### config.mk
export PLATFORM = ihp-sg13g2
export DESIGN_NAME = uart_tx_fifo
export DESIGN_NICKNAME = d
export VERILOG_FILES = /design/src/rtl/uart_tx_fifo.sv
export SDC_FILE = /design/constraint.sdc
export NUM_CORES = 1
export LEC_CHECK = 0
export BUFFER_PORTS_ARGS = -buffer_cell sg13g2_buf_2
export CORE_MARGIN = 17
export CORE_UTILIZATION = 35
export DETAILED_ROUTE_END_ITERATION = 16
export GPL_ROUTABILITY_DRIVEN = 0
export REMOVE_ABC_BUFFERS = 1
export SKIP_LAST_GASP = 1
export SLEW_MARGIN = 20
export SYNTH_ARGS = -nofsm -noshare
export SYNTH_HDL_FRONTEND = slang
export SYNTH_SLANG_ARGS = --single-unit
export TNS_END_PERCENT = 100
### constraint.sdc
create_clock -name clk -period 2.49 [get_ports clk]
set_input_delay 0.3735 -clock clk [delete_from_list [all_inputs] [get_ports clk]]
set_output_delay 0.3735 -clock clk [all_outputs]
set_load 0.01 [all_outputs]
### src/rtl/uart_tx_fifo.sv
// Byte FIFO between the core output port and the UART transmitter.
// data_tx is loaded only when a byte is popped in IDLE and stays fixed for the whole frame.
module uart_tx_fifo #(
  parameter int DEPTH_LOG2 = 4
) (
  input  logic                  clk,
  input  logic                  reset,
  input  logic                  push,
  input  logic [7:0]            push_data,
  output logic                  full,
  output logic                  empty,
  output logic [DEPTH_LOG2:0]   count,
  output logic                  overflow,
  input  logic                  tx_ready,
  output logic [7:0]            data_tx,
  output logic                  start_transmit,
  output logic [1:0]            dbg_state
);

  localparam int CW    = DEPTH_LOG2 + 1;
  localparam int DEPTH = 1 << DEPTH_LOG2;
  localparam logic [CW-1:0]         CNT_FULL = CW'(DEPTH);
  localparam logic [CW-1:0]         CNT_ONE  = CW'(1);
  localparam logic [DEPTH_LOG2-1:0] PTR_ONE  = DEPTH_LOG2'(1);

  // Handshake: start_transmit is raised with data_tx valid; the UART accepts it by
  // pulling tx_ready low, and signals frame completion by raising tx_ready again.
  typedef enum logic [1:0] {
    IDLE = 2'd0,
    REQ  = 2'd1,
    SEND = 2'd2
  } state_e;

  state_e                state_q;
  logic [7:0]            mem_q [DEPTH];
  logic [DEPTH_LOG2-1:0] wr_ptr_q, wr_ptr_d;
  logic [DEPTH_LOG2-1:0] rd_ptr_q, rd_ptr_d;
  logic [CW-1:0]         count_q, count_d;
  logic                  overflow_q;
  logic                  start_q;
  logic [7:0]            data_tx_q;
  logic                  push_ok;
  logic                  pop;

  assign full    = (count_q == CNT_FULL);
  assign empty   = (count_q == '0);
  // full is judged on the pre-pop count, so a push while full is dropped even if a pop happens.
  assign push_ok = push && !full;
  assign pop     = (state_q == IDLE) && !empty && tx_ready;

  always_comb begin
    wr_ptr_d = wr_ptr_q;
    rd_ptr_d = rd_ptr_q;
    count_d  = count_q;
    if (push_ok) wr_ptr_d = wr_ptr_q + PTR_ONE;
    if (pop)     rd_ptr_d = rd_ptr_q + PTR_ONE;
    if (push_ok && !pop)      count_d = count_q + CNT_ONE;
    else if (pop && !push_ok) count_d = count_q - CNT_ONE;
  end

  always_ff @(posedge clk) begin
    if (push_ok) mem_q[wr_ptr_q] <= push_data;
  end

  always_ff @(posedge clk) begin
    if (!reset) begin
      wr_ptr_q   <= '0;
      rd_ptr_q   <= '0;
      count_q    <= '0;
      overflow_q <= 1'b0;
    end else begin
      wr_ptr_q <= wr_ptr_d;
      rd_ptr_q <= rd_ptr_d;
      count_q  <= count_d;
      if (push && full) overflow_q <= 1'b1;
    end
  end

  always_ff @(posedge clk) begin
    if (!reset) begin
      state_q   <= IDLE;
      start_q   <= 1'b0;
      data_tx_q <= 8'h00;
    end else begin
      case (state_q)
        IDLE: begin
          if (pop) begin
            data_tx_q <= mem_q[rd_ptr_q];
            start_q   <= 1'b1;
            state_q   <= REQ;
          end
        end
        REQ: begin
          if (!tx_ready) begin
            start_q <= 1'b0;
            state_q <= SEND;
          end
        end
        SEND: begin
          if (tx_ready) state_q <= IDLE;
        end
        default: begin
          start_q <= 1'b0;
          state_q <= IDLE;
        end
      endcase
    end
  end

  assign count          = count_q;
  assign overflow       = overflow_q;
  assign data_tx        = data_tx_q;
  assign start_transmit = start_q;
  assign dbg_state      = state_q;

endmodule

Yosys cells after proc, flatten, opt, wreduce, memory -nomap -nowiden:

Memories as Yosys holds them, arrays and structs flattened. A register that Yosys moved wholly into a read port is not among the register bits.
Index checks and enable logic that the tools add are counted.

* add/subtract/negate cells: 4
* eq/ne operators: 6
* muxes and demuxes: 11
* bitwise gates (word level): 1
* reduce and logical (&&, ||, !) cells: 17

Operators with widths (count)
* $mux 5: 2
* $add 4x1->4 const B: 2
* $logic_and 1x1->1: 6
* $mux 2: 3
* $ne 2x2->1 const B: 3
* $pmux 2 s3: 1
* $reduce_and 3->1: 2
* $add 5x1->5 const B: 1
* $eq 5x5->1 const B: 1
* $logic_not 1->1: 5
* $logic_not 5->1: 1
* $sub 5x1->5 const B: 1
* $mux 1: 4
* $pmux 1 s3: 1
* $eq 2x1->1 const B: 1
* $eq 2x2->1 const B: 1
* $logic_not 2->1: 1
* $reduce_and 2->1: 1
* $reduce_bool 2->1: 1
* $not 1->1: 1

* register bits after elaboration: 17
* RAM bits: 128
* input port bits: 12
* word-level logic and storage cells: 46
* memories: 1

Memories
* mem_q: depth 16, bits a word 8, rd ports 1, clocked after memory_dff 1, wr ports 1, RTL line 35 `logic [7:0] mem_q [DEPTH];`

Logic depth before layout (Yosys ltp):

Gate-level depths: netlist (run 1).

* depth in word-level cells: 7
* mapped depth: 8
* gate-level depth less buffers: 6

Least setup slack after synthesis (run 1):

OpenSTA, ideal clock, no wires.

* path kind: input to register
* from: input port push
* to: memory mem_q[14][0]
* data arrival time: 1112 ps
* required time: 2368 ps
* slack: 1256 ps
* stages on the path: 7
* path through: inv_1 a21o_1 buf_8 nor3_2 and3_1 buf_4 mux2_1

* longest elaborated chain between the ends: 3

Ends and longest elaborated chain
* start: declaration: RTL line 8 `input logic push,`
* $logic_and 1x1->1: RTL line 48 `assign push_ok = push && !full;`
* $mux 1: RTL line 62 `if (push_ok) mem_q[wr_ptr_q] <= push_data;`
* $mux 1 (implied by the code): RTL line 62
* end: declaration: RTL line 35

Every way passes these cells.

Worst setup path after layout (run 1):

* from: register count_q[1] (netlist: count[1])
* to: output port empty

* longest elaborated chain between the ends: 1

Ends and longest elaborated chain
* start: declaration: RTL line 38 `logic [CW-1:0] count_q, count_d;`
* start signal: assignment: RTL line 74 `count_q <= count_d;`
* $logic_not 5->1: RTL line 46 `assign empty = (count_q == '0);`
* end: declaration: RTL line 11 `output logic empty,`

Every way passes these cells.

==> metrics.md, run 1 <==
| Metric | Value |
|---|---|
| I/O Pins | `31` |
| Diode count | `0` |
| CP Capture Type | `output pin` |
| CTS buffer count | `just under 50` |
| Ys Warns | `1` |
| Setup crit start kind | `flop` |
| Syn-to-layout area delta | `20.0%` |
| RSZ-0062 raised after global routing | `no` |
| Die X-Extent | `~230 um` |
| Final worst slack | `766 ps` |
| Crit share post-route | `69.2%` |
| Max-slew headroom | `75.5%` |
| Vias in the first global route | `4799` |
| Power per standard cell area | `463 mW/mm^2` |
| Total core area | `0.0365 mm^2` |
| Outcome | `finished, violations left` |
| Worst-path cell chain | `nor4_2 > nand2b_1 > inv_1 > buf_2` |
| Lkg Pwr | `1400 nW` |
| Register area share after synthesis | `57.3%` |
| CTS Sinks | `153` |
| Placed insts | `662` |
| Tot GR Track Use | `5.79%` |
| Die area | `0.0517 mm^2` |
| Leading cell type by number of instances after synthesis | `dfrbpq_1` |
| Largest net degree at the start of global routing | `17` |
| Peak per-stage delay on the critical path | `roughly 260 ps` |
| Max-Cap Viols | `0` |
| Period minus WS final | `1720 ps` |
| Clock buffer depth | `3` |
| Synth top cells by count | `dfrbpq_1 (153), mux2_1 (133), mux4_1 (40)` |
| Fin Setup TNS | `0 ps` |
| Slowest CP cell | `nor4_2` |
| Violated checks | `fanout limit` |
| Clock latency on the worst-skew pair | `370 ps` |
| Skew final | `3.80 ps` |
| Synth unique cells | `29` |
| DR pass1 iterations | `4` |
| Hold Fails Final Rpt | `0` |
| # nets final | `725` |
| Starting Density | `35.9%` |
| Global-route wire length before repair | `33800 um` |
| Final Power | `7.27 mW` |
| Antenna Nets Post-Route | `0` |
| Routed vias | `4190` |
| Post-CTS Setup Inserts | `0` |
| Slew Limit Fails | `0` |
| Vias per cell | `approximately 6` |
| Post-Layout Cell Count | `718` |
| Metal2 WL | `11100 um` |
| HP Class | `input pin to flop` |
| Initial antenna violation count | `0` |
| Post-CTS sizing | `0` |
| Metal3 wire len | `roughly 10000 um` |
| Num tapcells | `0` |
| Die Span Y | `227 um` |
| Detailed Route Iter0 Violations | `181` |
| Arrival time worst endpoint | `1350 ps` |
| CTS H-tree lvls | `5` |
| Share of layout cells above drive strength 1 | `12.0%` |
| CP Data Required Time | `2120 ps` |
| Clock transition at path regs | `roughly 20 ps` |
| Synthesis-stage register bit count | `153` |
| Avg WL per Cell | `29.9 um` |
| Floorplan row count | `50` |
| Endpoints failing setup | `0` |
| Main synth FF type | `dfrbpq_1` |
| DRC viols | `0` |
| CP Class | `flop to output pin` |
| Metal4 routed WL | `219 um` |
| Grt total ovfl | `0` |
| Max Fclk | `0.580 GHz` |
| Pre-CTS WS | `704 ps` |
| Synthesized area per cell | `26.3 um^2` |
| Max-fanout violation count | `1` |
| Crit-path max FO | `8` |
| Area contributors post-synth | `dfrbpq_1 (57%), mux2_1 (18%), mux4_1 (12%), buf_4 (1.4%), buf_1 (1.4%)` |
| Clock root cell | `buf_8` |
| Worst-margin pin slew | `615 ps` |
| Final wirelength | `roughly 21000 um` |
| Post-synth top area cell | `dfrbpq_1` |
| Mapped cell area | `0.0131 mm^2` |
| Cells after Synth | `497` |
| PortBufs | `30` |
| Area share of the largest cell type after synthesis | `about 57%` |
| Hold_buf cts | `0` |
| HPWL after DPL | `15900 um` |
| CTS tree | `built` |
| Max VDD drop | `between 5 and 6 mV` |
[per-stage QoR]
step	hold WS [ps]	utilization [%]	cell area (um^2)
global route	113	43.0	15700
finish	138	43.0	15700
detailed placement	291	38.8	14200
floorplan	287	-	13600
global placement	274	38.8	14200
CTS	125	43.0	15700
[per-layer routing]
layer | track usage (%) | share of wire (%) | vias up
Metal5 | 0 | 0 | -
Metal3 | 9.79 | 47 | 32
Metal1 | - | - | 2238
Metal2 | 13.7 | 52 | 1920
Metal4 | 0.0760 | 1.0 | 0
[cell type report]
class	count	area (um^2)
Clock buffer	49	1500
Clock inverter	7	38.1
Fill cell	2091	20800
Inverter	8	43.5
Multi-Input combinational cell	282	4970
Sequential cell	153	7500
Tie cell	153	1110
Timing Repair Buffer	66	533
[state kept, by name, summed over array words and instances (netlist names)]
register and cells:
count 5, rd_ptr_q 4, start_transmit 1, overflow 1, dbg_state 2, wr_ptr_q 4
data_tx 8, mem_q 128
[where the power goes]
part | total [mW] | switching (mW) | internal, mW
Combinational | 0.692 | 0.295 | 0.397
Sequential | 3.83 | 0.117 | 3.72
Clock | 2.74 | 0.828 | 1.91
[critical path: cells and delay by family (launching register included)]
kind / cells / cell delay [ps]
buffers and inverters: 2 / 280
DFF: 1 / 250
and+or+nand+nor: 2 / 460
[final timing paths]
check | slack [ps] | startpoint | endpoint | cells past startpoint
setup / recovery | 770 | count[1]$_SDFFE_PN0P_ | empty | 4
hold / removal | 140 | tx_ready | dbg_state[1]$_SDFFE_PN0P_ | 2
setup reg to reg | 790 | count[1]$_SDFFE_PN0P_ | mem_q[12][2]$_DFFE_PP_ | 5
hold reg to reg | 290 | data_tx[3]$_SDFFE_PN0P_ | data_tx[3]$_SDFFE_PN0P_ | 2
[placed cells by master (no fill, tap or decap), types with 2 or more instances in the layout]
master / netlist / layout
nor2b_1: 2 / 2
nor3_2: 5 / 5
nand4_1: 2 / 2
buf_16: 0 / 16
a21oi_1: 14 / 14
nor3_1: 3 / 3
buf_8: 4 / 33
nand3_1: 14 / 14
and2_1: 7 / 7
o21ai_1: 2 / 2
buf_1: 25 / 36
mux4_1: 40 / 40
nor4_1: 2 / 2
inv_1: 8 / 15
xnor2_1: 6 / 6
mux2_1: 133 / 133
tiehi: 1 / 153
dfrbpq_1: 153 / 153
buf_2: 11 / 30
nand2_1: 22 / 22
nor2_1: 19 / 19
a22oi_1: 2 / 2
xor2_1: 3 / 3
[cell families after synthesis]
family	share of synthesized area [%]
AOI/OAI and AO/OA	1.48
xor gates and xnor gates	0.998
buffers and inverters	4.65
DFF	57.3
muxes	30.1
other	0.0555
and+or+nand+nor	5.44
Power figures use the tool's default switching activity.
==> run 2, diff against run 1 <==
- clock period: 2.49 -> 1.5 ns (I/O delays scaled with it)
==> run 2 against run 1 <==
The run still ends with fanout limit unresolved. Worst setup slack worse by 640 ps. Combinational power up 72%. Clock skew up 2.7 ps. Flip-flop and latch count unchanged. Final cell count up 4.0%. Sequential share of layout area down 0.86 points. Via count up 1.2%. Non-clock buffer count up 29. Global-route usage about the same. Largest power group unchanged.
==> metrics.md, run 2 (synthesis gave the netlist of run 1 again) <==
| Metric | Value |
|---|---|
| Outcome | `finished, violations left` |
| Violated checks | `fanout limit` |
| Hold Slack | `52.6 ps` |
| Final Power | `12.1 mW` |
| Endpoints failing setup | `0` |
| Syn-to-layout area delta | `22.2%` |
| Skew final | `about 6.5 ps` |
| Switching power | `2.08 mW` |
| Number of flip-flops under the largest register name | `128` |
| Hold Fails Final Rpt | `0` |
| Reg power frac | `52.5%` |
| Max-slew headroom | `about 80%` |
| Min-Delay Endpoint | `dbg_state[0]$_SDFFE_PN0P_` |
| DR pass1 iterations | `4` |
| Pre-CTS WS | `roughly 42 ps` |
| Antenna Nets Post-Route | `0` |
| Vias per cell | `~5.7` |
| Floorplan row count | `50` |
| CTS H-tree lvls | `5` |
| Peak per-stage delay on the critical path | `230 ps` |
| CTS Sinks | `153` |
| Grt total ovfl | `0` |
| Max-Cap Viols | `0` |
| Initial antenna violation count | `0` |
| HP Class | `input pin to flop` |
| Hold Path Origin | `reset` |
| Avg WL per Cell | `29.7 um` |
| RSZ-0062 raised after global routing | `no` |
| CTS tree | `built` |
| Worst-path cell chain | `nor4_2 > a21o_1 > nor3_2 > buf_1 > nand2_1 > buf_2 > mux2_1` |
| Num tapcells | `0` |
| Largest net degree at the start of global routing | `17` |
| Arrival time worst endpoint | `1630 ps` |
| Comb power frac | `9.9%` |
| Power per standard cell area | `758 mW/mm^2` |
| Clk pwr share | `37.7%` |
| R2R Setup Slk | `120 ps` |
| CP Class | `flop to flop` |
| Worst Hold Depth | `3` |
| Detailed Route Iter0 Violations | `138` |
| Worst-margin pin slew | `458 ps` |
| Max VDD drop | `12.3 mV` |
| Setup crit start kind | `flop` |
| Die Span Y | `about 230 um` |
| I/O Pins | `31` |
| Switching share of power | `17.2%` |
| Largest Register | `mem_q` |
| CP Data Required Time | `about 1800 ps` |
| Crit share post-route | `about nine tenths` |
| Crit-path max FO | `8` |
| CTS buffer count | `49` |
| Tot GR Track Use | `under 10%` |
| Max Fclk | `0.725 GHz` |
| Most frequent cells in the layout | `dfrbpq_1 (153), tiehi (153), mux2_1 (133), buf_2 (45), buf_1 (45)` |
| Final Util | `between 40 and 50%` |
| Post-DP Area | `about 0.014 mm^2` |
| End of the worst register-to-register path | `mem_q[0][4]$_DFFE_PP_` |
| HPWL after DPL | `16300 um` |
| DRC viols | `0` |
| # nets final | `754` |
| Placed insts | `690` |
| Final worst slack | `roughly 120 ps` |
| Die X-Extent | `between 200 and 250 um` |
| Post-Layout Cell Count | `approximately 750` |
| Final wirelength | `22200 um` |
| Diode count | `0` |
| Clock transition at path regs | `30 ps` |
| Global-route wire length before repair | `33800 um` |
| Die area | `0.0517 mm^2` |
| Slowest CP cell | `a21o_1` |
| Routed vias | `~4200` |
| Internal power | `10.0 mW` |
| Lkg Pwr | `1390 nW` |
| CP Capture Type | `flop` |
| Vias in the first global route | `4700` |
| Clock latency on the worst-skew pair | `between 300 and 400 ps` |
| Starting Density | `35.9%` |
| Period minus WS final | `1380 ps` |
| Max-fanout violation count | `1` |
| Slew Limit Fails | `0` |
| Clock buffer depth | `3` |
| Critical R2R Launch | `count[2]$_SDFFE_PN0P_` |
| Share of layout cells above drive strength 1 | `14.3%` |
| Fin Setup TNS | `0 ps` |
| FF-to-FF path depth | `7` |
| Total core area | `0.0365 mm^2` |
| Clock root cell | `buf_8` |
| Design Area, Final | `0.0160 mm^2` |
| PortBufs | `30` |
==> run 2: cell count changes in the layout (fill, tap and decap cells not counted), sizes merged <==
cell         change
buf             +28
dlygate4sd3      +1
==> run 2: critical path, delay by kind of cell, from the launching register on <==
family                 cells  cell delay [ps]
DFF                        1              220
muxes                      1              210
buffers and inverters      2              300
AOI/OAI and AO/OA          1              230
and+or+nand+nor            3              300
==> run 2: area by class of cell <==
cell class / instances / area (um^2)
timing repair buffer: 95 / 818
sequential: 153 / 7500
clock buffer: 49 / 1500
clock inverter: 7 / 38.1
multi-input combinational: 282 / 4980
fill: 2039 / 20500
inverter: 8 / 43.5
tie: 153 / 1110
==> run 2: worst max path at each step <==
stage                                   from                 endpoint  slack (ps)  cells past startpoint
floorplan           rd_ptr_q[1]$_SDFFE_PN0P_  data_tx[0]$_SDFFE_PN0P_        -440                      4
CTS                    count[2]$_SDFFE_PN0P_    mem_q[9][5]$_DFFE_PP_          30                      6
global route           count[2]$_SDFFE_PN0P_                    empty           3                      4
global placement    rd_ptr_q[1]$_SDFFE_PN0P_  data_tx[7]$_SDFFE_PN0P_          90                      5
finish                 count[2]$_SDFFE_PN0P_    mem_q[0][4]$_DFFE_PP_         120                      7
detailed placement     count[2]$_SDFFE_PN0P_    mem_q[9][4]$_DFFE_PP_          40                      6
==> run 2: layer usage <==
layer	vias to the layer above	routed length, um	GRT usage (%)
Metal5	-	0	0
Metal4	0	153	0.0169
Metal3	24	10400	9.94
Metal2	1925	11700	13.6
Metal1	2292	-	-
==> run 2: power by group through the flow <==
| stage | clock network, mW | logic, mW | registers, mW |
|---|---|---|---|
| floorplan | 0 | 0.804 | 6.40 |
| global placement | 0 | 1.16 | 6.38 |
| detailed placement | 0 | 1.18 | 6.40 |
| CTS | 4.61 | 1.20 | 6.36 |
| global route | 4.80 | 1.29 | 6.40 |
| finish | 4.56 | 1.19 | 6.36 |
==> run 2: what timing repair did <==
action / CTS / global route
setup buffers: 1 / 0
gates resized for setup: 0 / 3
hold buffers: 1 / 0
pin swaps: 0 / 1
endpoints found under the hold margin: 1 / 0
endpoints found under the setup margin: 1 / 20
==> run 3, diff against run 2 <==
- CELL_PAD_IN_SITES_DETAIL_PLACEMENT: unset -> 0
- CELL_PAD_IN_SITES_GLOBAL_PLACEMENT: unset -> 1
- PLACE_DENSITY_LB_ADDON: unset -> 0.1
==> run 3 against run 2 <==
The flow still finishes with violations (fanout limit). Die area unchanged. Sequential share of layout area decreased by 0.45 points. Flip-flop and latch count did not move. Register-to-register slack better by 40 ps. Hold slack worse by 6.3 ps. Routed wire length rose by 3.5%. Clock power about the same. Power hardly changed. Utilization up 0.43 points. Critical endpoint is now empty.
==> metrics.md, run 3 (synthesis gave the netlist of run 1 again) <==
| Metric | Value |
|---|---|
| Outcome | `finished, violations left` |
| Critical R2R Launch | `count[2]$_SDFFE_PN0P_` |
| Die area | `between 0.05 and 0.06 mm^2` |
| Max-Cap Viols | `0` |
| HP Class | `input pin to flop` |
| Most frequent cells in the layout | `dfrbpq_1 (153), tiehi (153), mux2_1 (133), buf_8 (42), mux4_1 (40)` |
| Routed vias | `around 4200` |
| Vias per cell | `5.64` |
| HPWL after DPL | `around 17000 um` |
| Clock root cell | `buf_8` |
| Seq. cell area | `between 0.007 and 0.008 mm^2` |
| Worst Hold Depth | `3` |
| PortBufs | `30` |
| Tot GR Track Use | `about 6.2%` |
| Fin Setup TNS | `0 ps` |
| RSZ-0062 raised after global routing | `no` |
| CP Capture Type | `output pin` |
| Worst Setup SP | `count[2]$_SDFFE_PN0P_` |
| Clock buffer depth | `3` |
| Post-Layout Cell Count | `744` |
| Placed insts | `686` |
| Multi-input combinational cell area | `0.00498 mm^2` |
| Die Span Y | `227 um` |
| Die X-Extent | `around 230 um` |
| Violated checks | `fanout limit` |
| Initial antenna violation count | `0` |
| Fillers | `approximately 2100` |
| Setup crit start kind | `flop` |
| CTS tree | `built` |
| Period minus WS final | `approximately 1400 ps` |
| Crit-path max FO | `6` |
| DR pass1 iterations | `4` |
| Max VDD drop | `7.22 mV` |
| Arrival time worst endpoint | `1130 ps` |
| Share of layout cells above drive strength 1 | `15.6%` |
| Max Fclk | `0.736 GHz` |
| CTS Sinks | `153` |
| Diode count | `0` |
| Min-Delay Endpoint | `dbg_state[0]$_SDFFE_PN0P_` |
| Number of flip-flops under the largest register name | `128` |
| Final worst slack | `~140 ps` |
| I/O Pins | `31` |
| Floorplan row count | `50` |
| Pre-CTS WS | `roughly 64 ps` |
| Global-route wire length before repair | `35600 um` |
| Max-fanout violation count | `1` |
| Num tapcells | `0` |
| Worst-margin pin slew | `between 200 and 300 ps` |
| FF-to-FF path depth | `6` |
| Grt total ovfl | `0` |
| Hold Path Origin | `reset` |
| CP Class | `flop to output pin` |
| # nets final | `751` |
| Crit share post-route | `90.6%` |
| Detailed Route Iter0 Violations | `94` |
| End of the worst register-to-register path | `mem_q[9][2]$_DFFE_PP_` |
| Total core area | `between 0.03 and 0.04 mm^2` |
| DRC viols | `0` |
| Clock transition at path regs | `20 ps` |
| Lkg Pwr | `between 1000 and 1500 nW` |
| Slew Limit Fails | `0` |
| CP Data Required Time | `1270 ps` |
| CTS buffer count | `49` |
| Largest net degree at the start of global routing | `17` |
| Endpoints failing setup | `0` |
| Avg WL per Cell | `a little over 30 um` |
| Vias in the first global route | `4846` |
| R2R Setup Slk | `160 ps` |
| Power per standard cell area | `roughly 750 mW/mm^2` |
| Skew final | `2.65 ps` |
| Clock latency on the worst-skew pair | `370 ps` |
| Hold Fails Final Rpt | `0` |
| Hold Slack | `about 46 ps` |
| Starting Density | `35.9%` |
| Max-slew headroom | `89.2%` |
| Largest Register | `mem_q` |
| CTS H-tree lvls | `5` |
| Antenna Nets Post-Route | `0` |
| Syn-to-layout area delta | `23.4%` |
| Final wirelength | `between 20000 and 25000 um` |
==> run 3: worst max path at each step <==
stage	cells past startpoint	end	slack, ps
after floorplan	4	data_tx[0]$_SDFFE_PN0P_	-440
after global placement	6	mem_q[5][3]$_DFFE_PP_	100
after detailed placement	6	mem_q[5][3]$_DFFE_PP_	60
after CTS	4	empty	50
after global routing	4	empty	20
final	4	empty	140
==> run 3: worst max-delay path, cell delays in order (launching register included) <==
cell and delay, ps:
dfrbpq_1 220, nor4_2 240, nand2b_1 130, inv_2 80, buf_2 100
==> run 3: layer usage <==
layer,routed length (um),GRT usage [%]
Metal5,3,0
Metal3,11100,10.8
Metal4,76,0
Metal2,11800,14.2
==> run 3: area by class of cell <==
cell class / count / share of cell area, %
inverter: 8 / 0.281
clock inverter: 7 / 0.236
multi-input combinational: 282 / 30.8
sequential: 153 / 46.4
tie: 153 / 6.88
timing repair buffer: 92 / 6.01
clock buffer: 49 / 9.32
==> run 3: timing repair <==
action                     4_1_cts  5_1_grt
hold endpoints to repair         1        0
resized for setup                0        3
hold buffers                     1        0
setup buffers                    0        1
setup endpoints to repair        0       10
==> run 3: metrics by stage <==
stage	utilization, %	power, mW	instance area, um^2
after global routing	44.3	12.5	16100
final	44.3	12.1	16100
after global placement	40.0	7.59	14600
after floorplan	-	7.20	13600
after detailed placement	40.0	7.61	14600
after CTS	44.2	12.2	16100
==> run 3: where the power goes <==
group,total [mW],switching [mW],internal (mW)
combinational,1.21,0.516,0.697
sequential,6.35,0.176,6.17
clock,4.54,1.37,3.17
